[config.mk]
export PLATFORM = asap7
export DESIGN_NAME = gate3_truth_table_sequencer_flat
export DESIGN_NICKNAME = d
export VERILOG_FILES = /design/src/rtl/gate3_truth_table_sequencer_pkg.sv /design/src/rtl/gate3_truth_table_sequencer_if.sv /design/src/rtl/gate3_truth_table_sequencer_dwell_timer.sv /design/src/rtl/gate3_truth_table_sequencer.sv /design/src/flat_wrapper.sv
export SDC_FILE = /design/constraint.sdc
export NUM_CORES = 1
export LEC_CHECK = 0
export BUFFER_PORTS_ARGS = -buffer_cell BUFx2_ASAP7_75t_R
export CAP_MARGIN = 5
export CORE_ASPECT_RATIO = 1.5
export CORE_MARGIN = 1
export CORE_UTILIZATION = 56
export CORNER = WC
export CTS_BUF_LIST = BUFx16f_ASAP7_75t_R
export DETAILED_ROUTE_END_ITERATION = 10
export GPL_TIMING_DRIVEN = 0
export PLACE_DENSITY_LB_ADDON = 0.15
export SYNTH_ARGS = -nofsm -noshare
export SYNTH_HDL_FRONTEND = slang
export SYNTH_SLANG_ARGS = --single-unit
[constraint.sdc]
# times in ps, capacitances in fF
create_clock -name clk -period 460 [get_ports clk]
set_clock_uncertainty 5 [all_clocks]
set_input_delay 23 -clock clk [delete_from_list [all_inputs] [get_ports clk]]
set_output_delay 23 -clock clk [all_outputs]
set_load 1 [all_outputs]
[src/rtl/gate3_truth_table_sequencer_pkg.sv]
// Shared types and constants for the 3-input gate truth-table sequencer.
package gate3_seq_pkg;

    // Sequencer FSM states; also exported on the debug port.
    typedef enum logic [1:0] {
        IDLE = 2'd0,
        RUN  = 2'd1,
        DONE = 2'd2
    } state_t;

    localparam int NUM_PATTERNS = 8;

    // Expected-F tables: bit i is F for {a,b,c} == i.
    localparam logic [7:0] TT_OR3   = 8'hFE;
    localparam logic [7:0] TT_AND3  = 8'h80;
    localparam logic [7:0] TT_XOR3  = 8'h96;
    localparam logic [7:0] TT_NOR3  = 8'h01;
    localparam logic [7:0] TT_NAND3 = 8'h7F;

    // True when the sampled gate output disagrees with the table entry.
    function automatic logic is_mismatch(input logic [7:0] tt,
                                         input logic [2:0] idx,
                                         input logic       f);
        return f ^ tt[idx];
    endfunction

endpackage

[src/rtl/gate3_truth_table_sequencer_if.sv]
// Signal bundle between the sequencer and the gate/test environment.
//
// Handshake: start is a level request with no ready. It is accepted on any
// rising edge where the sequencer is not in RUN (busy=0); while busy=1 it is
// ignored. Results (pass, err_count, first_fail_idx, fail_mask) are valid
// while done=1 and stay valid until the next accepted start.
interface gate3_truth_table_sequencer_if;
    logic       start;
    logic       a;
    logic       b;
    logic       c;
    logic       f_in;
    logic       busy;
    logic       done;
    logic       pass;
    logic [3:0] err_count;
    logic [2:0] first_fail_idx;
    logic [7:0] fail_mask;

    // Sequencer side: drives stimulus and results.
    modport master (
        input  start, f_in,
        output a, b, c, busy, done, pass, err_count, first_fail_idx, fail_mask
    );

    // Environment side: requests runs and returns the gate output.
    modport slave (
        output start, f_in,
        input  a, b, c, busy, done, pass, err_count, first_fail_idx, fail_mask
    );
endinterface

[src/rtl/gate3_truth_table_sequencer_dwell_timer.sv]
// Per-pattern dwell counter: counts 0..DWELL_CYCLES-1 and flags the last cycle.
module dwell_timer #(
    parameter int DWELL_CYCLES = 4
) (
    input  logic clk,
    input  logic rst,
    input  logic load,
    input  logic en,
    output logic tc
);
    localparam int W = $clog2(DWELL_CYCLES + 1);
    localparam logic [W-1:0] TC_VAL = W'(DWELL_CYCLES - 1);

    logic [W-1:0] count;

    // Load (clear) wins over increment so a new pattern always starts at 0.
    always_ff @(posedge clk or posedge rst) begin
        if (rst) begin
            count <= '0;
        end else if (load) begin
            count <= '0;
        end else if (en) begin
            count <= count + 1'b1;
        end
    end

    assign tc = (count == TC_VAL);

endmodule

[src/rtl/gate3_truth_table_sequencer.sv]
// Clocked stimulus sequencer and result checker for a 3-input combinational
// gate: walks {a,b,c} through 000..111, samples F on the last dwell cycle of
// each pattern and accumulates mismatches against EXPECT_TT.
module gate3_truth_table_sequencer
    import gate3_seq_pkg::*;
#(
    parameter int         DWELL_CYCLES = 4,
    parameter logic [7:0] EXPECT_TT    = 8'hFE
) (
    input  logic                                clk,
    input  logic                                rst,
    gate3_truth_table_sequencer_if.master       bus,
    output state_t                              state_dbg
);
    localparam logic [2:0] LAST_IDX = 3'(NUM_PATTERNS - 1);

    state_t     state_q, state_n;
    logic [2:0] idx_q, idx_n;
    logic [2:0] abc_q, abc_n;
    logic       busy_q, busy_n;
    logic       done_q, done_n;
    logic       pass_q, pass_n;
    logic [3:0] err_q, err_n;
    logic [2:0] ffi_q, ffi_n;
    logic [7:0] mask_q, mask_n;

    logic timer_load;
    logic timer_en;
    logic timer_tc;

    dwell_timer #(
        .DWELL_CYCLES(DWELL_CYCLES)
    ) u_dwell (
        .clk  (clk),
        .rst  (rst),
        .load (timer_load),
        .en   (timer_en),
        .tc   (timer_tc)
    );

    // State, pattern index and result registers; every output comes from here.
    always_ff @(posedge clk or posedge rst) begin
        if (rst) begin
            state_q <= IDLE;
            idx_q   <= '0;
            abc_q   <= '0;
            busy_q  <= 1'b0;
            done_q  <= 1'b0;
            pass_q  <= 1'b0;
            err_q   <= '0;
            ffi_q   <= '0;
            mask_q  <= '0;
        end else begin
            state_q <= state_n;
            idx_q   <= idx_n;
            abc_q   <= abc_n;
            busy_q  <= busy_n;
            done_q  <= done_n;
            pass_q  <= pass_n;
            err_q   <= err_n;
            ffi_q   <= ffi_n;
            mask_q  <= mask_n;
        end
    end

    // Next-state and next-output logic; a start from IDLE or DONE clears all results.
    always_comb begin
        state_n    = state_q;
        idx_n      = idx_q;
        abc_n      = abc_q;
        busy_n     = busy_q;
        done_n     = done_q;
        pass_n     = pass_q;
        err_n      = err_q;
        ffi_n      = ffi_q;
        mask_n     = mask_q;
        timer_load = 1'b0;
        timer_en   = 1'b0;

        case (state_q)
            IDLE, DONE: begin
                if (bus.start) begin
                    state_n    = RUN;
                    idx_n      = '0;
                    abc_n      = '0;
                    busy_n     = 1'b1;
                    done_n     = 1'b0;
                    pass_n     = 1'b0;
                    err_n      = '0;
                    ffi_n      = '0;
                    mask_n     = '0;
                    timer_load = 1'b1;
                end
            end
            RUN: begin
                timer_en = 1'b1;
                if (timer_tc) begin
                    timer_load = 1'b1;
                    if (is_mismatch(EXPECT_TT, idx_q, bus.f_in)) begin
                        mask_n[idx_q] = 1'b1;
                        err_n         = err_q + 4'd1;
                        if (err_q == 4'd0) begin
                            ffi_n = idx_q;
                        end
                    end
                    if (idx_q == LAST_IDX) begin
                        state_n = DONE;
                        abc_n   = '0;
                        busy_n  = 1'b0;
                        done_n  = 1'b1;
                        pass_n  = (err_n == 4'd0);
                    end else begin
                        idx_n = idx_q + 3'd1;
                        abc_n = idx_q + 3'd1;
                    end
                end
            end
            default: begin
                state_n = IDLE;
            end
        endcase
    end

    assign bus.a              = abc_q[2];
    assign bus.b              = abc_q[1];
    assign bus.c              = abc_q[0];
    assign bus.busy           = busy_q;
    assign bus.done           = done_q;
    assign bus.pass           = pass_q;
    assign bus.err_count      = err_q;
    assign bus.first_fail_idx = ffi_q;
    assign bus.fail_mask      = mask_q;
    assign state_dbg          = state_q;

endmodule

[src/flat_wrapper.sv]
// flat-port wrapper written by rule: the top's interface ports become plain ports
module gate3_truth_table_sequencer_flat import gate3_seq_pkg::*;
#(
    parameter int         DWELL_CYCLES = 4,
    parameter logic [7:0] EXPECT_TT    = 8'hFE
)
  (clk, rst, state_dbg, bus_start, bus_f_in, bus_a, bus_b, bus_c, bus_busy, bus_done, bus_pass, bus_err_count, bus_first_fail_idx, bus_fail_mask);
  gate3_truth_table_sequencer_if bus_i ();
  input  logic clk;
  input  logic rst;
  output state_t state_dbg;
  input wire logic [$bits(bus_i.start)-1:0] bus_start;
  input wire logic [$bits(bus_i.f_in)-1:0] bus_f_in;
  output wire logic [$bits(bus_i.a)-1:0] bus_a;
  output wire logic [$bits(bus_i.b)-1:0] bus_b;
  output wire logic [$bits(bus_i.c)-1:0] bus_c;
  output wire logic [$bits(bus_i.busy)-1:0] bus_busy;
  output wire logic [$bits(bus_i.done)-1:0] bus_done;
  output wire logic [$bits(bus_i.pass)-1:0] bus_pass;
  output wire logic [$bits(bus_i.err_count)-1:0] bus_err_count;
  output wire logic [$bits(bus_i.first_fail_idx)-1:0] bus_first_fail_idx;
  output wire logic [$bits(bus_i.fail_mask)-1:0] bus_fail_mask;
  assign bus_i.start = bus_start;
  assign bus_i.f_in = bus_f_in;
  assign bus_a = bus_i.a;
  assign bus_b = bus_i.b;
  assign bus_c = bus_i.c;
  assign bus_busy = bus_i.busy;
  assign bus_done = bus_i.done;
  assign bus_pass = bus_i.pass;
  assign bus_err_count = bus_i.err_count;
  assign bus_first_fail_idx = bus_i.first_fail_idx;
  assign bus_fail_mask = bus_i.fail_mask;
  gate3_truth_table_sequencer #(.DWELL_CYCLES(DWELL_CYCLES), .EXPECT_TT(EXPECT_TT)) u_core (.clk(clk), .rst(rst), .bus(bus_i), .state_dbg(state_dbg));
endmodule
==> impl_metrics.yaml, run 1 <==
global_routing:
  grt_usage: 0.0771
  grt_overflow_total: 0
  grt_pass1_vias: 1482
  grt_max_degree: 16
  grt_first_pass_wirelength_um: 651
die:
  initial_core_util: 0.584
  dieHeight_um: 9.52
  rows: 27
  design.core.area_um2: 36.2
  die_area_um2: 66.8
  io_pins: 27
  die_w_um: 7.02
clock_tree:
  htreeDepth: 2
  cts.sinks: 29
  insertion_delay_ps: 54
  path_clk_slew_ps: 13
  cts-root-buf: "BUFx16f"
  post_cts_resized: 0
  post-cts-setup-buffer-count: 0
  cts-buffers-inserted: 5
  clockBufferDepth: 2
  cts_tree: "done"
layout:
  final_nets: 214
  drive_above_1_share: 0.289
  syn_to_final_growth_pct: 31.7
  fin_cells: 265
  diodes: 0
  fillCellCount: 168
logic_synthesis:
  netlist_top_cells_area: "DFFASRHQNx1 (52%), AO21x1 (6.6%), INVx1 (5.6%), OAI21x1 (3.9%), AND3x1 (3.7%)"
  synth_ff_type: "DFFASRHQNx1"
  synth_common_cells: "DFFASRHQNx1 (29), INVx1 (27), AO21x1 (16)"
  netlist_area_um2: 21.1
  synth_area_per_cell_um2: 0.144
  synthCells: 147
  seq_area_frac_synth: 0.520
  synth_top_area_cell: "DFFASRHQNx1"
  synth_most_common_cell: "DFFASRHQNx1"
  synth.distinct_cells: 28
  postSynth.asyncResetShare: 1.00
  synth_warnings: 1
  synth_top_area_frac: 0.520
  ys_ff_latch: 29
worst_setup_path:
  worstPathCellList: "INVx4, OR5x1, AND2x4, OR4x1, OAI22x1"
  cp_max_fo: 8
  r2r_start: "u_core.state_dbg[1]"
  crit_required_ps: 471
  crit_arrival_ps: 458
  startpoint_type: "flip-flop"
  rr_worst_depth: 5
  end_kind: "flip-flop"
  reg2reg_to: "u_core.bus.first_fail_idx[1]"
  path_class: "reg2reg"
  critPathMaxStageDelay_ps: 121
  r2r_slack_ps: 14
  slowest_stage: "DFFASRHQNx1"
placement:
  place.gp.congestion: 0.530
  dpl.cell_count: 256
  portBuffers: 26
  dp_hpwl_um: 315
timing:
  finalSetupViolCount: 0
  worst_slew_pin_slew_ps: 106
  slew_violations: 0
  relSlewSlack: 0.669
  max_freq_mhz: 2240
  whs_ps: 11.5
  hold_viol_final: 0
  min_period_ps: 446
  post-route-period-util: 0.970
  fin_setup_tns_ps: 0
  rsz0062_at_grt: "no"
status:
  outcome: "finished clean"
power_and_ir_drop:
  p_per_area_nw_per_um2: 11400
  vdd_drop_max_mv: 5.69
  p_leak_nw: 294
job:
  max-cap-violations: 0
route:
  dr.pass1.iters: 3
  antenna_left: 0
  vias: 1531
  remaining_drc_errors: 0
  initialDrtViolationCount: 59
  viasPerCell: 5.78
  wl_per_cell_um: 1.52
  wl_um: 402
worst_hold_path:
  worstHoldPathType: "in2reg"
  min_path_cells: 3
  holdCritStartpoint: "bus_start"
  hold_end: "u_core.state_dbg[1]"
[worst max-delay path by stage]
stage,startpoint,to,slack [ps],depth (start not counted)
after floorplan,u_core.state_dbg[1],u_core.bus.first_fail_idx[1],39,5
after global placement,u_core.state_dbg[1],u_core.bus.first_fail_idx[1],19,5
after detailed placement,u_core.state_dbg[1],u_core.bus.first_fail_idx[1],13,5
after CTS,u_core.state_dbg[1],u_core.bus.first_fail_idx[1],13,5
after global routing,u_core.state_dbg[1],u_core.bus.first_fail_idx[1],4,5
final,u_core.state_dbg[1],u_core.bus.first_fail_idx[1],14,5
[cells in the final DEF, fill, tap and decap left out]
cell type    Yosys  routed
XOR2x2           1       1
INVx2            1       4
OA21x2           4       4
DFFASRHQNx1     29      29
XNOR2x2          1       1
OR2x2            1       1
OR3x1            8       8
NOR2x1           4       4
BUFx2            6      33
TIEHIx1          1      29
NAND2x1          4       4
AO32x1           4       4
OAI22x1          3       3
AND5x1           1       1
BUFx6f           0       1
INVx1           27      27
OR5x1            2       2
BUFx16f          0       5
AOI21x1          3       3
OAI21x1          7       7
AND4x1           1       1
AND2x4           1       1
OR4x1            3       3
AND3x1           9       9
AO21x1          16      16
AND4x2           2       2
BUFx8            1       1
INVx4            1       1
BUFx5            1       1
AND2x2           5       5
[critical path: cells and delay by family (launching register included)]
kind,cells,cell delay (ps)
buffers and inverters,1,20
flip-flops,1,121
AO/OA/AOI/OAI,1,27
AND/OR/NAND/NOR,3,233
[registers in the layout, indices dropped and copies added (netlist names)]
| signal | count |
|---|---|
| u_core.bus.busy | 1 |
| u_core.abc_q | 3 |
| u_core.bus.err_count | 4 |
| u_core.idx_q | 3 |
| u_core.bus.first_fail_idx | 3 |
| u_core.bus.pass | 1 |
| u_core.u_dwell.count | 3 |
| u_core.state_dbg | 2 |
| u_core.bus.done | 1 |
| u_core.bus.fail_mask | 8 |
[cell type report]
cell class,instances,area (µm²),area share
clock buffer,5,1.60,0.0576
buffer,8,0.729,0.0262
tie,29,1.27,0.0456
multi-input combinational,80,8.05,0.289
clock inverter,3,0.160,0.00576
timing repair buffer,28,2.11,0.0760
inverter,29,1.34,0.0482
tap,54,1.57,0.0566
sequential,29,11.0,0.395
[what timing repair did]
item,in CTS,in global routing
hold buffers,1,0
endpoints found under the setup margin,0,0
hold endpoints to repair,14,0
[per-layer routing]
layer / vias up / routed length, µm / GRT usage
M5: 0 / 19 / 0.0342
M4: 21 / 34 / 0.0298
M6: 0 / 0 / 0
M1: 585 / - / -
M3: 96 / 227 / 0.177
M2: 829 / 120 / 0.133
M7: - / 0 / 0
[where the power goes]
group / switching [mW] / total (mW) / internal [mW]
Clock: 0.0252 / 0.0848 / 0.0595
Combinational: 0.0686 / 0.136 / 0.0676
Sequential: 0.0162 / 0.0974 / 0.0812
[cell families (layout without fill, tap and decap cells)]
| logic type | count (synthesis) | in the layout | share of synthesized area |
|---|---|---|---|
| compound gates | 37 | 37 | 0.183 |
| xor+xnor | 2 | 2 | 0.0152 |
| buf+inv | 37 | 73 | 0.0972 |
| flops | 29 | 29 | 0.520 |
| other cells | 1 | 29 | 0.00207 |
| simple gates | 41 | 41 | 0.182 |
[through the flow]
stage,util,power (mW),area [µm²],setup WS (ps)
after floorplan,-,0.202,22.4,38.7
after global placement,0.713,0.230,25.8,19.4
after detailed placement,0.718,0.234,26.0,12.9
after CTS,0.769,0.319,27.8,12.9
after global routing,0.769,0.329,27.8,4.18
final,0.769,0.319,27.8,13.8
Power figures use the tool's default switching activity.
==> run 2: changes to the inputs <==
--- a/config.mk
+++ b/config.mk
@@ -9,12 +9,14 @@
 export CAP_MARGIN = 5
 export CORE_ASPECT_RATIO = 1.5
 export CORE_MARGIN = 1
-export CORE_UTILIZATION = 56
+export CORE_UTILIZATION = 58
 export CORNER = WC
 export CTS_BUF_LIST = BUFx16f_ASAP7_75t_R
 export DETAILED_ROUTE_END_ITERATION = 10
 export GPL_TIMING_DRIVEN = 0
 export PLACE_DENSITY_LB_ADDON = 0.15
+export RECOVER_POWER = 100
+export REMOVE_ABC_BUFFERS = 1
 export SYNTH_ARGS = -nofsm -noshare
 export SYNTH_HDL_FRONTEND = slang
 export SYNTH_SLANG_ARGS = --single-unit
==> constraint.sdc (replaced) <==
# times in ps, capacitances in fF
create_clock -name clk -period 520 [get_ports clk]
set_clock_uncertainty 5 [all_clocks]
set_input_delay 26 -clock clk [delete_from_list [all_inputs] [get_ports clk]]
set_output_delay 26 -clock clk [all_outputs]
set_load 1 [all_outputs]
==> run 2 against run 1 <==
Clock power shrank 11%. Worst setup slack improved by 50 ps. Sequential power decreased by 8.0%. Count of clock-buffer cells in the layout stayed put. Core utilization fell by 0.84 points. Flip-flop and latch count unchanged. Total power is 14% lower. Global-route usage rose by 0.32 points. Critical path type unchanged. Critical endpoint is now u_core.bus.first_fail_idx[2]. Highest routed layer unchanged.
==> impl_metrics.yaml, run 2 (synthesis gave the netlist of run 1 again) <==
power_and_ir_drop:
  vdd_drop_max_mv: 4.33
  p_leak_nw: 275
  p_clk_frac: 0.276
  combPwrFrac: 0.396
  power_switching_mw: 0.0960
  power_switching_share: 0.352
  seqPwrFrac: 0.329
  p_per_area_nw_per_um2: 10100
  intPower_mw: 0.176
timing:
  rsz0062_at_grt: "no"
  finalSetupViolCount: 0
  max_freq_mhz: 2190
  post-route-period-util: 0.877
  relSlewSlack: 0.517
  slew_violations: 0
  fin_setup_tns_ps: 0
  min_period_ps: 456
  hold_viol_final: 0
  worst_slew_pin_slew_ps: 154
placement:
  portBuffers: 26
  place.gp.congestion: 0.508
  dp_hpwl_um: 314
  dpl-instance-area_um2: 25.4
worst_setup_path:
  cp_max_fo: 8
  crit_arrival_ps: 466
  end_kind: "flip-flop"
  path_class: "reg2reg"
  crit_required_ps: 530
  startpoint_type: "flip-flop"
layout:
  diodes: 0
  post-route-util: 0.760
  final_cell_mix: "INVx1 (29), DFFASRHQNx1 (29), TIEHIx1 (29)"
  final_nets: 206
  final_cell_area_um2: 26.9
  largest_reg_flops: 8
  fillCellCount: 178
  drive_above_1_share: 0.246
  syn_to_final_growth_pct: 27.4
  final-seq-area_um2: 11.0
  multi_input_area_um2: 7.98
global_routing:
  grt_usage: 0.0803
  grt_first_pass_wirelength_um: 666
  grt_max_degree: 19
  grt_pass1_vias: 1496
  grt_overflow_total: 0
route:
  m3_length_um: 242
  initialDrtViolationCount: 28
  routed-wl-m4_um: 27
  antenna_left: 0
  wl_per_cell_um: 1.57
  m2_length_um: 118
  wl_um: 404
  remaining_drc_errors: 0
  viasPerCell: 5.82
  vias: 1495
  dr.pass1.iters: 3
worst_hold_path:
  worstHoldPathType: "in2reg"
clock_tree:
  cts-buffers-inserted: 5
  cts.sinks: 29
  insertion_delay_ps: 54
  cts-root-buf: "BUFx16f"
  path_clk_slew_ps: 13
  clockBufferDepth: 2
  cts_tree: "done"
  htreeDepth: 2
  post-cts-setup-buffer-count: 0
status:
  outcome: "finished clean"
die:
  io_pins: 27
  die_area_um2: 65.1
  die_w_um: 6.93
  dieHeight_um: 9.39
  rows: 27
  initial_core_util: 0.597
  design.core.area_um2: 35.4
job:
  max-cap-violations: 0
[run 2: critical path, cell delays in order (launching register included)]
cell,delay [ps]
DFFASRHQNx1,120
INVx4,21
OR5x1,98
AND2x2,62
OR4x1,81
OAI22x1,28
[run 2: cell type report]
| type | instances | area share |
|---|---|---|
| well taps | 54 | 0.0585 |
| flip-flops and latches | 29 | 0.408 |
| tie cells | 29 | 0.0471 |
| multi-input cells | 80 | 0.296 |
| clock buffers | 5 | 0.0596 |
| repair buffers | 28 | 0.0758 |
| clock inverters | 3 | 0.00596 |
| inverters | 29 | 0.0487 |
[run 2: path summary, 6_finish.rpt]
check	start	to	slack, ps	cells after the start
hold reg to reg	u_core.bus.fail_mask[6]	u_core.bus.fail_mask[6]	77	1
setup reg to reg	u_core.state_dbg[1]	u_core.bus.first_fail_idx[2]	64	5
setup / recovery	u_core.state_dbg[1]	u_core.bus.first_fail_idx[2]	64	5
hold / removal	bus_start	u_core.state_dbg[1]	13	3
max in group asynchronous	rst	u_core.bus.fail_mask[6]	339	4
min in group asynchronous	rst	u_core.bus.busy	34	3
[run 2: what timing repair did]
| item | 4_1_cts | 5_1_grt |
|---|---|---|
| hold buffers | 1 | 0 |
| gates resized for setup | 0 | 0 |
| setup endpoints to repair | 0 | 0 |
| hold endpoints to repair | 11 | 0 |
[run 2: stage by stage]
stage	hold WS, ps	cells	worst slack [ps]	power [mW]
floorplan	39.0	167	98.1	0.170
global placement	69.7	247	78.6	0.195
detailed placement	45.9	248	75.4	0.199
CTS	12.4	257	73.1	0.275
global route	13.5	257	49.1	0.281
finish	13.0	257	64.1	0.272
[run 2: layer usage]
metal	GRT usage	part of all wire	vias to the layer above
M4	0.0220	0.067	24
M6	0	0	0
M1	-	-	569
M2	0.143	0.29	797
M3	0.190	0.60	105
M7	0	0	-
M5	0.0303	0.040	0
[run 2: power groups by stage]
stage	registers, mW	clock network [mW]	logic, mW
floorplan	0.0870	0	0.0833
global placement	0.0892	0	0.106
detailed placement	0.0899	0	0.109
CTS	0.0895	0.0756	0.110
global route	0.0909	0.0770	0.113
finish	0.0896	0.0751	0.108
==> run 3: changes to the inputs <==
--- a/config.mk
+++ b/config.mk
@@ -7,7 +7,7 @@
 export LEC_CHECK = 0
 export BUFFER_PORTS_ARGS = -buffer_cell BUFx2_ASAP7_75t_R
 export CAP_MARGIN = 5
-export CORE_ASPECT_RATIO = 1.5
+export CORE_ASPECT_RATIO = 1.75
 export CORE_MARGIN = 1
 export CORE_UTILIZATION = 58
 export CORNER = WC
==> run 3 against run 2 <==
Critical path depth is the same. Combinational power is essentially flat. Core utilization grew 0.18 points. Count of clock-buffer cells in the layout is the same. Die area grew 0.68%. Via count grew 2.4%. First-iteration DRC count is the same. Critical endpoint is now u_core.bus.first_fail_idx[0]. Largest power group unchanged.
==> impl_metrics.yaml, run 3 (synthesis gave the netlist of run 1 again) <==
status:
  outcome: "finished clean"
timing:
  fin_setup_tns_ps: 0
  slew_violations: 0
  hold_viol_final: 0
  finalSetupViolCount: 0
  min_period_ps: 462
  rsz0062_at_grt: "no"
  relSlewSlack: 0.532
  post-route-period-util: 0.889
  max_freq_mhz: 2160
  worst_slew_pin_slew_ps: 150
  whs_ps: 11.9
placement:
  place.gp.congestion: 0.520
  portBuffers: 26
  dpl-instance-area_um2: 25.5
  dp_hpwl_um: 312
route:
  viasPerCell: 5.87
  remaining_drc_errors: 0
  vias: 1531
  antenna_left: 0
  dr.pass1.iters: 4
  wl_um: 402
  wl_per_cell_um: 1.54
  initialDrtViolationCount: 28
power_and_ir_drop:
  p_leak_nw: 276
  vdd_drop_max_mv: 4.51
  p_per_area_nw_per_um2: 10100
layout:
  post-route-util: 0.762
  final_cell_mix: "DFFASRHQNx1 (29), TIEHIx1 (29), INVx1 (28), BUFx2 (28), AO21x1 (16)"
  largest_reg_flops: 8
  syn_to_final_growth_pct: 28.0
  final_cell_area_um2: 27.1
  diodes: 0
  drive_above_1_share: 0.251
  final_nets: 206
worst_setup_path:
  crit_required_ps: 531
  startpoint_type: "flip-flop"
  path_class: "reg2reg"
  end_kind: "flip-flop"
  crit_arrival_ps: 473
  cp_max_fo: 8
clock_tree:
  cts_tree: "done"
  clockBufferDepth: 2
  cts.sinks: 29
  htreeDepth: 2
  path_clk_slew_ps: 13
  cts-root-buf: "BUFx16f"
  cts-buffers-inserted: 5
  insertion_delay_ps: 55
  post-cts-setup-buffer-count: 0
global_routing:
  grt_usage: 0.0815
  grt_overflow_total: 0
  grt_first_pass_wirelength_um: 664
  grt_max_degree: 19
  grt_pass1_vias: 1463
job:
  max-cap-violations: 0
worst_hold_path:
  worstHoldPathType: "in2reg"
die:
  design.core.area_um2: 35.5
  io_pins: 27
  initial_core_util: 0.595
  die_area_um2: 65.5
  die_w_um: 6.56
  rows: 29
  dieHeight_um: 9.99
run 3: cell count changes in the layout (fill, tap and decap cells not counted):
cell   delta
INVx1     -1
INVx2     +1
run 3: routing by layer:
metal | vias to the layer above | track usage | routed length, µm
M7 | - | 0 | 0
M6 | 0 | 0 | 0
M5 | 0 | 0.0343 | 17
M4 | 25 | 0.0241 | 29
M3 | 96 | 0.195 | 239
M2 | 841 | 0.137 | 115
M1 | 569 | - | -
run 3: per-stage QoR:
stage	cells	power, mW	setup slack (ps)
finish	261	0.273	57.7
global route	261	0.282	50.1
CTS	261	0.275	70.3
detailed placement	252	0.199	73.1
global placement	251	0.195	76.9
floorplan	167	0.170	98.1
run 3: final timing paths:
path,startpoint,endpoint,slack [ps],depth (start not counted)
max in group asynchronous,rst,u_core.abc_q[1],341,4
min,bus_start,u_core.state_dbg[1],12,3
max reg2reg,u_core.state_dbg[1],u_core.bus.first_fail_idx[0],58,5
min reg2reg,u_core.bus.first_fail_idx[1],u_core.bus.first_fail_idx[1],78,1
min in group asynchronous,rst,u_core.bus.busy,32,3
max,u_core.state_dbg[1],u_core.bus.first_fail_idx[0],58,5
run 3: worst max-delay path, stage by stage (launching register included):
cell and delay [ps]:
DFFASRHQNx1 123, INVx4 21, OR5x1 100, AND2x2 64, OR4x1 80, OAI22x1 28
run 3: repair_timing:
action / in CTS / in global routing
hold buffers: 1 / 0
resized for setup: 0 / 0
endpoints found under the hold margin: 11 / 0
run 3: cell type report:
cell class / count / area [µm²]
sequential: 29 / 11.0
timing repair buffer: 28 / 2.04
tap: 58 / 1.69
multi-input combinational: 80 / 7.98
tie: 29 / 1.27
clock buffer: 5 / 1.60
inverter: 29 / 1.31
fill: 195 / 8.46
clock inverter: 3 / 0.175
run 3: report_power, final:
part,total (mW),internal (mW),switching [mW]
Combinational,0.108,0.0517,0.0556
Sequential,0.0894,0.0718,0.0175
Clock,0.0756,0.0528,0.0228
